### src/rtl/dsi_hs_lane_aligner.sv
// rtl/dsi_hs_lane_aligner.sv - DSI HS 4-lane SoT sync hunt, lane deskew and byte alignment
// Optional feature macro DSI_ALIGN_ERR_CNT_EN adds a saturating sync_err counter on err_cnt.
module dsi_hs_lane_aligner #(
   parameter int         LANES     = 4,
   parameter logic [7:0] SYNC_BYTE = 8'hB8,
   parameter int         SKEW_MAX  = 3,
   parameter int         HUNT_TO   = 64
) (
   input  logic                 div_clk,
   input  logic                 rst,
   input  logic                 hs_req,
   input  logic [8*LANES-1:0]   lane_bits,
   output logic [8*LANES-1:0]   aligned_data,
   output logic                 aligned_valid,
   output logic                 hs_burst_flag,
   output logic [3*LANES-1:0]   lane_offset,
`ifdef DSI_ALIGN_ERR_CNT_EN
   output logic [15:0]          err_cnt,
`endif
   output logic                 sync_err
);
   localparam int SKW = $clog2(SKEW_MAX + 2);
   localparam int HTW = $clog2(HUNT_TO);

   typedef enum logic [1:0] {IDLE, HUNT, ALIGNED, WAIT_LP} state_t;
   state_t state, state_nxt;

   logic [7:0]     prev_byte [LANES];
   logic [15:0]    win       [LANES];
   logic [15:0]    win_sh    [LANES];
   logic [3:0]     hit_s     [LANES];
   logic [3:0]     lane_s    [LANES];
   logic [SKW-1:0] det_time  [LANES];
   logic [SKW-1:0] lane_dly  [LANES];
   logic [7:0]     extract   [LANES];
   logic [7:0]     dly_line  [LANES][SKEW_MAX];
   logic [LANES-1:0] hit, synced, det_now;
   logic [8*LANES-1:0] word_nxt;
   logic           first_seen;
   logic [SKW-1:0] skew_cnt, elapsed;
   logic [HTW-1:0] hunt_cnt;
   logic           any_det, all_synced_now, hunt_clr, go_aligned, err_now, emit;

   // Per-lane sync search over the 16-bit window; descending loop so the lowest s wins.
   always_comb begin
      word_nxt = '0;
      for (int k = 0; k < LANES; k++) begin
         win[k]   = {lane_bits[8*k +: 8], prev_byte[k]};
         hit[k]   = 1'b0;
         hit_s[k] = 4'd0;
         for (int s = 8; s >= 1; s--) begin
            if (win[k][s +: 8] == SYNC_BYTE) begin
               hit[k]   = 1'b1;
               hit_s[k] = 4'(s);
            end
         end
         det_now[k] = hit[k] && !synced[k] && (state == HUNT);
         win_sh[k]  = win[k] >> lane_s[k];
         extract[k] = win_sh[k][7:0];
         word_nxt[8*k +: 8] = extract[k];
         for (int i = 0; i < SKEW_MAX; i++) begin
            if (lane_dly[k] == SKW'(i + 1)) word_nxt[8*k +: 8] = dly_line[k][i];
         end
      end
   end

   assign any_det        = |det_now;
   assign all_synced_now = &(synced | det_now);
   assign elapsed        = first_seen ? skew_cnt : '0;
   assign emit           = (state == ALIGNED) && hs_req;

   always_ff @(posedge div_clk) begin
      if (rst) state <= IDLE;
      else     state <= state_nxt;
   end

   always_comb begin
      state_nxt  = state;
      hunt_clr   = 1'b0;
      go_aligned = 1'b0;
      err_now    = 1'b0;
      case (state)
         IDLE: begin
            if (hs_req) begin
               state_nxt = HUNT;
               hunt_clr  = 1'b1;
            end
         end
         HUNT: begin
            // hs_req fall has priority over a same-cycle final detection.
            if (!hs_req) begin
               state_nxt = IDLE;
            end else if (all_synced_now && (elapsed <= SKW'(SKEW_MAX))) begin
               state_nxt  = ALIGNED;
               go_aligned = 1'b1;
            end else if (first_seen && (skew_cnt > SKW'(SKEW_MAX))) begin
               state_nxt = WAIT_LP;
               err_now   = 1'b1;
            end else if (!first_seen && !any_det && (hunt_cnt == HTW'(HUNT_TO - 1))) begin
               state_nxt = WAIT_LP;
               err_now   = 1'b1;
            end
         end
         ALIGNED: if (!hs_req) state_nxt = IDLE;
         WAIT_LP: if (!hs_req) state_nxt = IDLE;
         default: state_nxt = IDLE;
      endcase
   end

   always_ff @(posedge div_clk) begin
      if (rst) begin
         synced        <= '0;
         first_seen    <= 1'b0;
         skew_cnt      <= '0;
         hunt_cnt      <= '0;
         lane_offset   <= '0;
         aligned_data  <= '0;
         aligned_valid <= 1'b0;
         hs_burst_flag <= 1'b0;
         sync_err      <= 1'b0;
         for (int k = 0; k < LANES; k++) begin
            prev_byte[k] <= '0;
            lane_s[k]    <= '0;
            det_time[k]  <= '0;
            lane_dly[k]  <= '0;
            for (int i = 0; i < SKEW_MAX; i++) dly_line[k][i] <= '0;
         end
      end else begin
         for (int k = 0; k < LANES; k++) begin
            prev_byte[k]   <= lane_bits[8*k +: 8];
            dly_line[k][0] <= extract[k];
            for (int i = 1; i < SKEW_MAX; i++) dly_line[k][i] <= dly_line[k][i-1];
         end
         if (hunt_clr) begin
            synced      <= '0;
            first_seen  <= 1'b0;
            skew_cnt    <= '0;
            hunt_cnt    <= '0;
            lane_offset <= '0;
         end else if (state == HUNT) begin
            for (int k = 0; k < LANES; k++) begin
               if (det_now[k]) begin
                  synced[k]           <= 1'b1;
                  lane_s[k]           <= hit_s[k];
                  det_time[k]         <= elapsed;
                  lane_offset[3*k +: 3] <= hit_s[k][2:0];
               end
               if (go_aligned) lane_dly[k] <= det_now[k] ? '0 : elapsed - det_time[k];
            end
            // skew_cnt tracks cycles since first detection, saturating one past the limit.
            if (first_seen) begin
               if (skew_cnt <= SKW'(SKEW_MAX)) skew_cnt <= skew_cnt + 1'b1;
            end else if (any_det) begin
               first_seen <= 1'b1;
               skew_cnt   <= SKW'(1);
            end
            if (!first_seen && !any_det) hunt_cnt <= hunt_cnt + 1'b1;
         end
         aligned_valid <= emit;
         hs_burst_flag <= emit;
         aligned_data  <= emit ? word_nxt : '0;
         sync_err      <= err_now;
      end
   end

`ifdef DSI_ALIGN_ERR_CNT_EN
   always_ff @(posedge div_clk) begin
      if (rst)                         err_cnt <= '0;
      else if (err_now && (err_cnt != 16'hFFFF)) err_cnt <= err_cnt + 16'd1;
   end
`endif

endmodule
### config.mk
export PLATFORM = asap7
export DESIGN_NAME = dsi_hs_lane_aligner
export DESIGN_NICKNAME = d
export VERILOG_FILES = /design/src/rtl/dsi_hs_lane_aligner.sv
export SDC_FILE = /design/constraint.sdc
export NUM_CORES = 1
export LEC_CHECK = 0
export ABC_AREA = 1
export BUFFER_PORTS_ARGS = -buffer_cell BUFx2_ASAP7_75t_R
export CORE_MARGIN = 1
export CORE_UTILIZATION = 60
export CORNER = BC
export CTS_CLUSTER_DIAMETER = 5
export DETAILED_ROUTE_END_ITERATION = 10
export PLACE_DENSITY = 0.81
export SYNTH_ARGS = -nofsm -noshare
export SYNTH_HDL_FRONTEND = slang
export SYNTH_SLANG_ARGS = --single-unit
### constraint.sdc
# times in ps, capacitances in fF
create_clock -name div_clk -period 359 [get_ports div_clk]
set_clock_uncertainty 5 [all_clocks]
set_input_delay 53.85 -clock div_clk [delete_from_list [all_inputs] [get_ports div_clk]]
set_output_delay 53.85 -clock div_clk [all_outputs]
set_load 1 [all_outputs]
# After elaboration in Yosys (flattened, before gate mapping)
# Memories as Yosys holds them, arrays and structs flattened.
# Cells that the tools add are included.
totals:
  mem_count: 5
  out_inout_bits: 47
  wordCells: 307
  mem_bits_rw: 168
  inputBits: 35
  ff_bits: 62
mem_list:
  columns: ["name", "depth", "word_bits", "read_ports", "rd_clocked_by_memory_dff", "write_ports", "line", "source"]
  rows:
  - ["dly_line", 4, 24, 4, 0, 4, "36", "logic [7:0] dly_line [LANES][SKEW_MAX];"]
  - ["prev_byte", 4, 8, 4, 0, 4, "28", "logic [7:0] prev_byte [LANES];"]
  - ["lane_s", 4, 4, 4, 0, 4, "32", "logic [3:0] lane_s [LANES];"]
  - ["det_time", 4, 3, 4, 0, 4, "33", "logic [SKW-1:0] det_time [LANES];"]
  - ["lane_dly", 4, 3, 4, 0, 4, "34", "logic [SKW-1:0] lane_dly [LANES];"]
classes:
  shift: 4
  eq_ne: 52
  addsub: 6
  bitwise: 32
  muxes: 156
  order_cmp: 3
  n_reduce_logical: 34
op_table:
  columns: ["op", "n"]
  rows:
  - ["$eq 8x8->1 const B", 32]
  - ["$mux 8", 28]
  - ["$mux 4", 36]
  - ["$mux 1", 69]
  - ["$shr 16x4->8", 4]
  - ["$mux 3", 16]
  - ["$or 1x1->1", 28]
  - ["$eq 3x2->1 const B", 8]
  - ["$logic_and 1x1->1", 13]
  - ["$eq 3x1->1 const B", 4]
  - ["$mux 2", 6]
  - ["$sub 3x3->3", 4]
  - ["$reduce_and 2->1", 5]
  - ["$reduce_or 4->1", 2]
  - ["$add 6x1->6 const B", 1]
  - ["$eq 6x6->1 const B", 1]
  - ["$le 3x2->1 const B", 2]
  - ["$logic_not 1->1", 6]
  - ["$pmux 2 s3", 1]
  - ["$reduce_and 3->1", 2]
  - ["$reduce_or 2->1", 3]
  - ["$ne 5x2->1 const B", 1]
  - ["$eq 2x2->1 const B", 2]
  - ["$ne 2x2->1 const B", 2]
  - ["9 further kinds", 11]

# Longest topological paths before layout
# Gate-level depths: netlist of run 1.
logic_depth:
  depth_word: 23
  depth_mapped: 16
  ltp_nobuf: 15

# Worst setup path before layout of run 1
# No wires, ideal clock.
synth_timing:
  path_type: "input -> register"
  from: "input port lane_bits[26]"
  to: "register hunt_cnt[5]"
  required_time_ps: 339.0
  n_path_buf: 1
  arrival_time_ps: 249.5
  setup_ps: 15.0
  path_stages: 15
  path_slack_ps: 89.5
  path_cell_list: "BUFx6f -> INVx3 -> NOR2x1 -> NAND2x1 -> NOR2x2 -> NOR2x2 -> NAND2x2 -> NOR2x1 -> AOI21x1 -> NOR2x2 -> NAND2x2 -> NOR2x2 -> INVx4 -> OA21x2 -> OA21x2"
synth_between:
  elab_chain_len: 15
  word_cells_on_any_way: 20
  classes_between: "eq/ne: 6; mux: 8; reduce/logical: 6"
synth_rtl:
  columns: ["element", "line", "source"]
  rows:
  - ["start, declared", "12", "input logic [8*LANES-1:0] lane_bits,"]
  - ["$eq 8x8->1", "52", "if (win[k][s +: 8] == SYNC_BYTE) begin"]
  - ["$mux 1 (5 in a row)", "52", null]
  - ["$mux 1 (*) (3 in a row)", "52", null]
  - ["$logic_and 1x1->1 (*) (2 in a row)", "57", "det_now[k] = hit[k] && !synced[k] && (state == HUNT);"]
  - ["$reduce_or 4->1 (*)", "67", "assign any_det = |det_now;"]
  - ["$logic_not 1->1 (*)", "157", "if (!first_seen && !any_det) hunt_cnt <= hunt_cnt + 1'b1;"]
  - ["$logic_and 1x1->1 (*)", "157", null]
  - ["$reduce_and 2->1 (no line) (*)", null, null]
  - ["end signal, assigned", "157", null]
  - ["end, declared", "41", "logic [HTW-1:0] hunt_cnt;"]
# Mark *: on every way between the ends. The rest lies on a longest branch, timed or not.
# A chain may end at the register's enable or synchronous reset.

==> reports/results.txt, run 1 <==
status: finished clean
power per cell area: 11050 nW/um2
layout net count: 1715
DP Cell Count: 1741
final wirelength: 3.247 mm
wire per inst: 1.774 um
io pins: 82
drt initial violations: 287
synthesized area per cell: 0.1193 um2
DR vias/cell: 6.849
achievable clock frequency: 3.323 GHz
Starting Density: 61.09%
slew margin rel.: 42.72%
Die W: 19.79 um
Tightest Pin Transition: 183.3 ps
postcts setup bufs: 0
Min-Delay Startpoint: lane_bits[9]
hold_buf cts: 28
Non-Filler Instances: 1830
htree depth: 2
Slowest cell on crit path: DFFHQNx1
R2R Setup Slk: 58 ps
commonest cells after routing, fill and taps aside: 252 x NOR2x1, 230 x DFFHQNx1, 201 x INVx1, 190 x AO21x1, 144 x NAND2x1
Crit path largest cell delay: 60 ps
Synth warnings: 1
dpl hpwl: 2.477 mm
clk root buf: BUFx4
DRT Pass-1 Iters: 4
Post-Synthesis Cells: 1592
area grow syn2layout: 8.707%
Worst-Skew Late Latency: 71 ps
Hold Path Class: input pin to flip-flop
core footprint: 310.8 um2
final setup fails: 0
clock slew at reported path FFs: 12 ps
Tot GR Track Use: 10.26%
DRT antenna net count: 0
Rows: 65
Crit Path Class: flip-flop to flip-flop
vias: 12530
max_cap viols: 0
gr ovfl total: 0
final period utilization: 83.82%
worst vdd rail ir drop: 3.279 mV
WL M4: 279 um
Max clock buf depth: 3
largest net degree at the start of global routing: 86
main combinational cell family by area after synthesis: simple AND/OR/NAND/NOR gates
Worst path top cell family by delay: simple AND/OR/NAND/NOR gates
Worst Path Buf+Inv: 2
CTS resizes: 0
Worst setup EP type: flip-flop
Die Y: 19.79 um
R2R Path Start: prev_byte[1][7]
TritonCTS clock tree: done
n_diodes: 0
CP max FO: 11
Die ar.: 391.6 um2
Port Buffers: 81
Sink Count: 230
Compound-Gate Fraction of Synth Area: 25.01%
drt drc: 0
crit-path cells: NOR2x1, NAND2x1, NOR2x2, NOR2x1, NAND2x1, OAI21x1, NAND2x1, OAI21x1, INVx2, NAND3x2, INVx3, NAND2x2, OAI21x1
Distinct cells, synth: 39
post-synthesis simple-gate area fraction: 29.25%
end of the worst register-to-register path: lane_dly[3][1]
crit path launch type: flip-flop
top_reg_cell synth: DFFHQNx1
Hold Path Stages: 3
vias in the first global route: 11870
final hold violation count: 0
TNS Setup: 0 ps
post-synthesis xor/xnor area fraction: 1.182%
Seq/Total Area, Yosys: 35.32%
Req. time, crit path: 419 ps
RSZ-0062 raised after global routing: false
#FFs+latches synth: 230
Lkg Pwr: 130.9 nW
mapped cell area: 189.9 um2
post-synthesis adder-cell area fraction: 0.4300%
syn_nets: 1631
worst r2r path cells: 13
layout cell share with drive strength beyond 1: 25.47%
worst endpoint data arrival time: 361 ps
worst hold path endpoint: prev_byte[1][1]
Final Wtd Congestion: 0.5564
first-pass GRT wire length: 5.432 mm
final critical-path required period: 300.9 ps
M3 WL post-DR: 1.654 mm
async set-reset flop share out of synthesis: 0%
most common cell after layout, fill and taps aside: NOR2x1
wl on M2: 1.226 mm
Inserted Clock Buffers: 34
Pins Over Slew Limit: 0
Yosys cell counts, drive strengths merged, types with 13 or more instances:
| master | count | area (um2) |
|---|---|---|
| AO22 | 13 | 1.706 |
| INV | 228 | 10.53 |
| XOR2 | 14 | 2.245 |
| DFFHQN | 230 | 67.07 |
| AND2 | 93 | 8.311 |
| OA21 | 60 | 6.124 |
| AOI21 | 59 | 6.882 |
| NAND2 | 164 | 15.51 |
| AND3 | 34 | 2.974 |
| OA211 | 15 | 1.750 |
| NOR2 | 262 | 23.50 |
| OAI21 | 66 | 7.698 |
| NAND3 | 18 | 3.018 |
| BUF | 76 | 6.197 |
| AO21 | 190 | 16.62 |
| AO32 | 21 | 2.449 |
sequential cells by signal, indices dropped and copies added, names as in the netlist, 3 cells and up:
| signal | flops |
|---|---|
| aligned_data | 32 |
| det_time | 12 |
| dly_line | 96 |
| hunt_cnt | 6 |
| lane_dly | 12 |
| lane_offset | 12 |
| lane_s | 16 |
| prev_byte | 32 |
| skew_cnt | 3 |
| synced | 4 |
area by class of cell:
type / count / area (um2)
Fill cell: 1629 / 104.4
Inverter: 228 / 10.54
Clock buffer: 47 / 7.669
Tap cell: 130 / 3.791
Timing Repair Buffer: 124 / 9.375
Clock inverter: 13 / 1.881
Sequential cell: 230 / 67.07
Multi-Input combinational cell: 1058 / 106.1
routing by layer:
metal  up-vias  track usage (%)
M1        5291                -
M2        6620            23.64
M3         529            21.84
M4          92            2.139
M5           2            1.962
M6           0                0
M7           -                0
cell families (layout without fill, tap and decap cells):
| group | Yosys count | after routing |
|---|---|---|
| AND/OR/NAND/NOR | 590 | 590 |
| AO/OA/AOI/OAI | 450 | 450 |
| buffers and inverters | 304 | 412 |
| flip-flops | 230 | 230 |
| XOR/XNOR | 14 | 14 |
| adder cells (fa/ha/maj) | 4 | 4 |
worst reg2reg max path, stage by stage (launching register included):
cell and delay [ps]:
DFFHQNx1 60, NOR2x1 24, NAND2x1 18, NOR2x2 13, NOR2x1 10, NAND2x1 10
OAI21x1 27, NAND2x1 18, OAI21x1 13, INVx2 11, NAND3x2 34, INVx3 24
NAND2x2 19, OAI21x1 9
through the flow:
step	area (um2)	power, mW	hold slack [ps]	setup slack [ps]	utilization, %
detailed placement	194.8	1.322	28.68	43.59	62.65
finish	206.4	2.282	3.524	58.07	66.41
CTS	206.4	2.288	0.2140	60.71	66.38
global route	206.4	2.337	1.270	47.24	66.41
global placement	194.8	1.320	28.12	50.13	62.65
floorplan	189.9	1.287	27.08	89.46	-
where the power goes:
group          internal [mW]  switching [mW]  leakage [nW]  total (mW)
clock                  0.571           0.409          7.60       0.980
sequential             0.998          0.0257          37.6        1.02
combinational          0.116           0.161          85.6       0.277
total                   1.69           0.596           131        2.28
worst max-delay path by stage:
| stage | startpoint | endpoint | slack (ps) | cells past startpoint |
|---|---|---|---|---|
| 3_5_place_dp | lane_bits[8] | lane_dly[0][1] | 44 | 14 |
| 5_1_grt | prev_byte[1][7] | lane_dly[3][1] | 47 | 13 |
| 4_1_cts | prev_byte[1][7] | lane_dly[3][1] | 61 | 13 |
| 6_report | prev_byte[1][7] | lane_dly[3][1] | 58 | 13 |
| 2_1_floorplan | lane_bits[26] | hunt_cnt[5] | 89 | 15 |
| 3_3_place_gp | lane_bits[8] | lane_dly[3][1] | 50 | 14 |
Power figures use the tool's default switching activity.
==> inputs of run 2 (changes only) <==
Clock period 359 ps to 285 ps, I/O delays scaled along.
==> run 2 against run 1 <==
Critical path depth is 1 higher; global-route usage is 0.13 points higher; clock power is 24% higher.
==> reports/results.txt, run 2 (synthesis gave the netlist of run 1 again) <==
TritonCTS clock tree: done
Top reg by flops: dly_line
TNS Setup: 0 ps (unchanged)
core footprint: 310.8 um2 (unchanged)
Filler cells: 1617 (-0.74%)
vias in the first global route: 12100 (+2.0%)
Non-Filler Instances: 1885 (+3.0%)
Starting Density: 61.09% (unchanged)
final setup fails: 0 (unchanged)
Largest register FFs: 96 (unchanged)
WP depth: 14 (+1)
clk root buf: BUFx4
Crit path largest cell delay: 47 ps (-13 ps)
Die ar.: 391.6 um2 (unchanged)
Pins Over Slew Limit: 0 (unchanged)
Tightest Pin Transition: 140.1 ps (-43.24 ps)
DP Cell Count: 1759 (+1.0%)
M4 GRT Util: 2.240% (+0.10 points)
gr ovfl total: 0 (unchanged)
largest registers: dly_line: 96 flops, aligned_data: 32 flops, prev_byte: 32 flops
Sink Count: 230 (unchanged)
DRT Pass-1 Iters: 4 (unchanged)
M3 Use GR: 22.47% (+0.63 points)
area grow syn2layout: 10.79%
largest net degree at the start of global routing: 60 (-30%)
pre-CTS WS: -4.282 ps (-47.87 ps)
slew margin rel.: 56.23% (+14 points)
busiest layer in global routing: M2
most common cell after layout, fill and taps aside: NOR2x1
worst r2r path cells: 14 (+1)
final hold violation count: 0 (unchanged)
fin worst setup slack: 8.757 ps (-49.31 ps)
Port Buffers: 81 (unchanged)
n_diodes: 0 (unchanged)
Lkg Pwr: 135.1 nW (+3.2%)
DRT antenna net count: 0 (unchanged)
crit-path cells: INVx1, NOR2x1, NAND2x1, NOR2x1, NOR2x1, NAND2x1, OAI21x1, INVx2, NOR2x2, NAND2x2, NOR2x2, INVx4, OA21x2, OA21x2
Max clock buf depth: 3 (unchanged)
status: finished clean
Slowest cell on crit path: DFFHQNx1
Final Wtd Congestion: 0.5414 (-2.7%)
power per cell area: 13660 nW/um2 (+24%)
Inserted Clock Buffers: 31 (-8.8%)
layout net count: 1776 (+3.6%)
final period utilization: 96.93% (+13 points)
worst vdd rail ir drop: 4.139 mV (+26%)
vias: 12920 (+3.1%)
Worst path top cell family by delay: simple AND/OR/NAND/NOR gates
Hold Path Class: input pin to flip-flop
first-pass GRT wire length: 5.545 mm (+2.1%)
Worst-Skew Late Latency: 77 ps (+6 ps)
Req. time, crit path: 345 ps (-74 ps)
Tot GR Track Use: 10.39% (+0.13 points)
RSZ-0062 raised after global routing: true
htree depth: 1 (-1)
crit path launch type: flip-flop
CP max FO: 7 (-4)
Worst setup EP type: flip-flop
achievable clock frequency: 3.620 GHz (+8.9%)
Final Core Density: 67.68% (+1.3 points)
Pwr Total: 2.874 mW (+26%)
drt initial violations: 224 (-22%)
drt drc: 0 (unchanged)
commonest cells after routing, fill and taps aside: 252 x NOR2x1, 229 x DFFHQNx1, 200 x INVx1, 190 x AO21x1, 157 x BUFx2
final wirelength: 3.324 mm (+2.4%)
io pins: 82 (unchanged)
Worst Path Buf+Inv: 3 (+1)
dpl hpwl: 2.471 mm (-0.27%)
final critical-path required period: 276.2 ps (-24.69 ps)
layout cell share with drive strength beyond 1: 27.92% (+2.4 points)
Rows: 65 (unchanged)
Die W: 19.79 um (unchanged)
Crit Path Class: flip-flop to flip-flop
M2 usage: 23.83% (+0.19 points)
Critical Path Most Common Cell: NOR2x1
max_cap viols: 0 (unchanged)
Hold Path Stages: 5 (+2)
clock slew at reported path FFs: 12 ps (about the same)
DR vias/cell: 6.856 (about the same)
Die Y: 19.79 um (unchanged)
Fin Hold WS: 3.960 ps (+0.4364 ps)
wire per inst: 1.763 um (-0.62%)
worst endpoint data arrival time: 337 ps (-24 ps)
placed inst area: 196.3 um2 (+0.81%)
final instance area: 210.4 um2 (+1.9%)
run 2: final timing paths:
kind / start / to / slack, ps
max reg2reg: prev_byte[1][4] / hunt_cnt[5] / 9
min reg2reg: dly_line[0][14] / dly_line[0][6] / 27
min: lane_bits[12] / prev_byte[1][4] / 4
max: prev_byte[1][4] / hunt_cnt[5] / 9
run 2: per-layer routing:
layer / wire length (um) / share of wire (%)
M3: 1691 / 51
M2: 1277 / 38
M7: 0 / 0
M6: 0 / 0
M5: 71 / 2.1
M4: 283 / 8.5
run 2: repair_timing:
action | CTS | global route
hold buffers | 73 | 2
resized for setup | 0 | 2
setup buffers | 0 | 0
endpoints found under the hold margin | 35 | 2
setup endpoints to repair | 0 | 11
run 2: layout make-up:
cell class	count	area (um2)	share of cell area [%]
clock buffers	43	7.713	3.666
repair buffers	188	14.30	6.799
clock inverters	8	0.8311	0.3950
well taps	130	3.791	1.802
inverters	228	10.56	5.018
multi-input cells	1058	106.1	50.43
flip-flops and latches	230	67.08	31.89
run 2: power breakdown:
group	total (mW)	switching (mW)	internal, mW
Sequential	1.29	0.0313	1.26
Clock	1.22	0.487	0.731
Combinational	0.368	0.209	0.159
Total	2.87	0.727	2.15
run 2: tightest hold or removal path: stages:
cell    delay, ps
BUFx2          10
BUFx2          15
BUFx2          15
INVx2           6
NOR2x1          6
==> inputs of run 3 (changes only) <==
Settings changed: RECOVER_POWER set to 25.
==> run 3 against run 2 <==
Global-route usage stayed put; worst setup slack better by 0.84 ps; sequential power hardly changed; flip-flop and latch count stayed put; fmax is 0.30% higher; first-iteration DRC count is 2.2% lower; total power hardly changed; count of clock-buffer cells in the layout stayed put; critical path type unchanged.
==> reports/results.txt, run 3 (synthesis gave the netlist of run 1 again) <==
Worst setup EP type: flip-flop
final instance area: 210.3 um2 (about the same)
Starting Density: 61.09% (unchanged)
Fin Hold WS: 4.086 ps (+0.1254 ps)
Crit Path Class: flip-flop to flip-flop
Min-Delay Startpoint: lane_bits[12]
wire per inst: 1.764 um (about the same)
Req. time, crit path: 345 ps (about the same)
Rows: 65 (unchanged)
power share of the clock group: 42.3% (about the same)
first-pass GRT wire length: 5.545 mm (unchanged)
end of the worst register-to-register path: hunt_cnt[5]
htree depth: 1 (unchanged)
clk root buf: BUFx4
layout cell share with drive strength beyond 1: 27.92% (unchanged)
placed inst area: 196.3 um2 (unchanged)
io pins: 82 (unchanged)
postcts setup bufs: 0 (unchanged)
DR vias/cell: 6.864 (+0.12%)
largest registers: dly_line: 96 flops, aligned_data: 32 flops, prev_byte: 32 flops
Internal: 2.147 mW (about the same)
RSZ-0062 raised after global routing: true
clock slew at reported path FFs: 12 ps (about the same)
final period utilization: 96.63% (-0.29 points)
Die ar.: 391.6 um2 (unchanged)
Lkg Pwr: 135.0 nW (about the same)
Max clock buf depth: 3 (unchanged)
worst endpoint data arrival time: 336 ps (about the same)
commonest cells after routing, fill and taps aside: 252 x NOR2x1, 229 x DFFHQNx1, 200 x INVx1, 190 x AO21x1, 160 x BUFx2
Pwr Total: 2.874 mW (about the same)
worst r2r path cells: 14 (unchanged)
final critical-path required period: 275.4 ps (-0.8375 ps)
sequential power share: 44.8% (about the same)
DP Cell Count: 1759 (unchanged)
final hold violation count: 0 (unchanged)
area grow syn2layout: 10.73% (about the same)
layout net count: 1776 (unchanged)
Pins Over Slew Limit: 0 (unchanged)
TritonCTS clock tree: done
power share of the combinational group: 12.8% (about the same)
Hold Path Stages: 5 (unchanged)
Non-Filler Instances: 1885 (unchanged)
Die W: 19.79 um (unchanged)
Worst-Skew Late Latency: 77 ps (about the same)
core footprint: 310.8 um2 (unchanged)
power per cell area: 13670 nW/um2 (about the same)
worst vdd rail ir drop: 4.139 mV (unchanged)
drt drc: 0 (unchanged)
CP max FO: 7 (unchanged)
n_diodes: 0 (unchanged)
crit path launch type: flip-flop
Tot GR Track Use: 10.39% (unchanged)
Tightest Pin Transition: 255.7 ps (+115.7 ps)
Final Wtd Congestion: 0.5414 (unchanged)
DRT Pass-1 Iters: 4 (unchanged)
max_cap viols: 0 (unchanged)
gr ovfl total: 0 (unchanged)
vias in the first global route: 12100 (unchanged)
status: finished clean
switching portion of total power: 25.27% (about the same)
worst hold path endpoint: prev_byte[1][4]
R2R Path Start: prev_byte[1][4]
R2R Setup Slk: 10 ps (about the same)
vias: 12940 (+0.12%)
slew margin rel.: 20.08% (-36 points)
DRT antenna net count: 0 (unchanged)
reported net switching power: 0.7263 mW (about the same)
Largest register FFs: 96 (unchanged)
final wirelength: 3.326 mm (about the same)
drt initial violations: 219 (-2.2%)
final setup fails: 0 (unchanged)
achievable clock frequency: 3.631 GHz (+0.30%)
Port Buffers: 81 (unchanged)
Top reg by flops: dly_line
largest net degree at the start of global routing: 60 (unchanged)
Inserted Clock Buffers: 31 (unchanged)
Die Y: 19.79 um (unchanged)
Hold Path Class: input pin to flip-flop
Sink Count: 230 (unchanged)
dpl hpwl: 2.471 mm (unchanged)
most common cell after layout, fill and taps aside: NOR2x1
[run 3: what timing repair did]
| item | in CTS | in global routing |
|---|---|---|
| hold buffers | 73 | 2 |
| endpoints found under the setup margin | 0 | 11 |
| endpoints found under the hold margin | 35 | 2 |
| resized for setup | 0 | 2 |
[run 3: layout make-up]
cell class	count	area [um2]
Fill cell	1619	100.6
Timing Repair Buffer	188	14.20
Sequential cell	230	67.08
Inverter	228	10.56
Clock inverter	8	0.8311
Tap cell	130	3.791
Clock buffer	43	7.713
Multi-Input combinational cell	1058	106.1
[run 3: worst max path at each step]
stage	from	end	depth (start not counted)	slack, ps
5_1_grt	prev_byte[1][6]	hunt_cnt[5]	14	-0.7
4_1_cts	prev_byte[1][6]	hunt_cnt[5]	14	7
3_5_place_dp	lane_bits[8]	hunt_cnt[5]	14	-4
6_report	prev_byte[1][4]	hunt_cnt[5]	14	10
2_1_floorplan	prev_byte[0][7]	hunt_cnt[5]	13	18
3_3_place_gp	lane_bits[8]	hunt_cnt[1]	14	0.7
[run 3: stage by stage]
| stage | TNS [ps] | utilization [%] | setup slack [ps] |
|---|---|---|---|
| floorplan | 0 | - | 18.06 |
| global placement | 0 | 63.16 | 0.6700 |
| detailed placement | -8.546 | 63.16 | -4.282 |
| CTS | 0 | 67.62 | 7.372 |
| global route | -0.6685 | 67.65 | -0.6685 |
| finish | 0 | 67.65 | 9.594 |
[run 3: routing by layer]
layer  wire [um]  track usage [%]  share of wire (%)  vias to the layer above
M6             0                0                  0                        0
M4           281            2.240                8.4                       89
M2          1280            23.83                 38                     6907
M1             -                -                  -                     5407
M7             0                0                  0                        -
M5            74            1.584                2.2                        0
M3          1690            22.47                 51                      536
[run 3: power groups by stage]
| stage | clock network [mW] | logic, mW | registers (mW) |
|---|---|---|---|
| finish | 1.22 | 0.369 | 1.29 |
| floorplan | 0 | 0.304 | 1.32 |
| detailed placement | 0 | 0.344 | 1.32 |
| global route | 1.27 | 0.385 | 1.29 |
| CTS | 1.23 | 0.367 | 1.29 |
| global placement | 0 | 0.341 | 1.32 |
[run 3: critical path: stages, from the launching register on]
cell      delay (ps)
DFFHQNx1          47
INVx1             19
NOR2x1            11
NAND2x1            8
NOR2x1            11
NOR2x1             9
NAND2x1           13
OAI21x1           23
INVx2             20
NOR2x2            13
NAND2x2           17
NOR2x2            20
INVx4             10
OA21x2            17
OA21x2            15
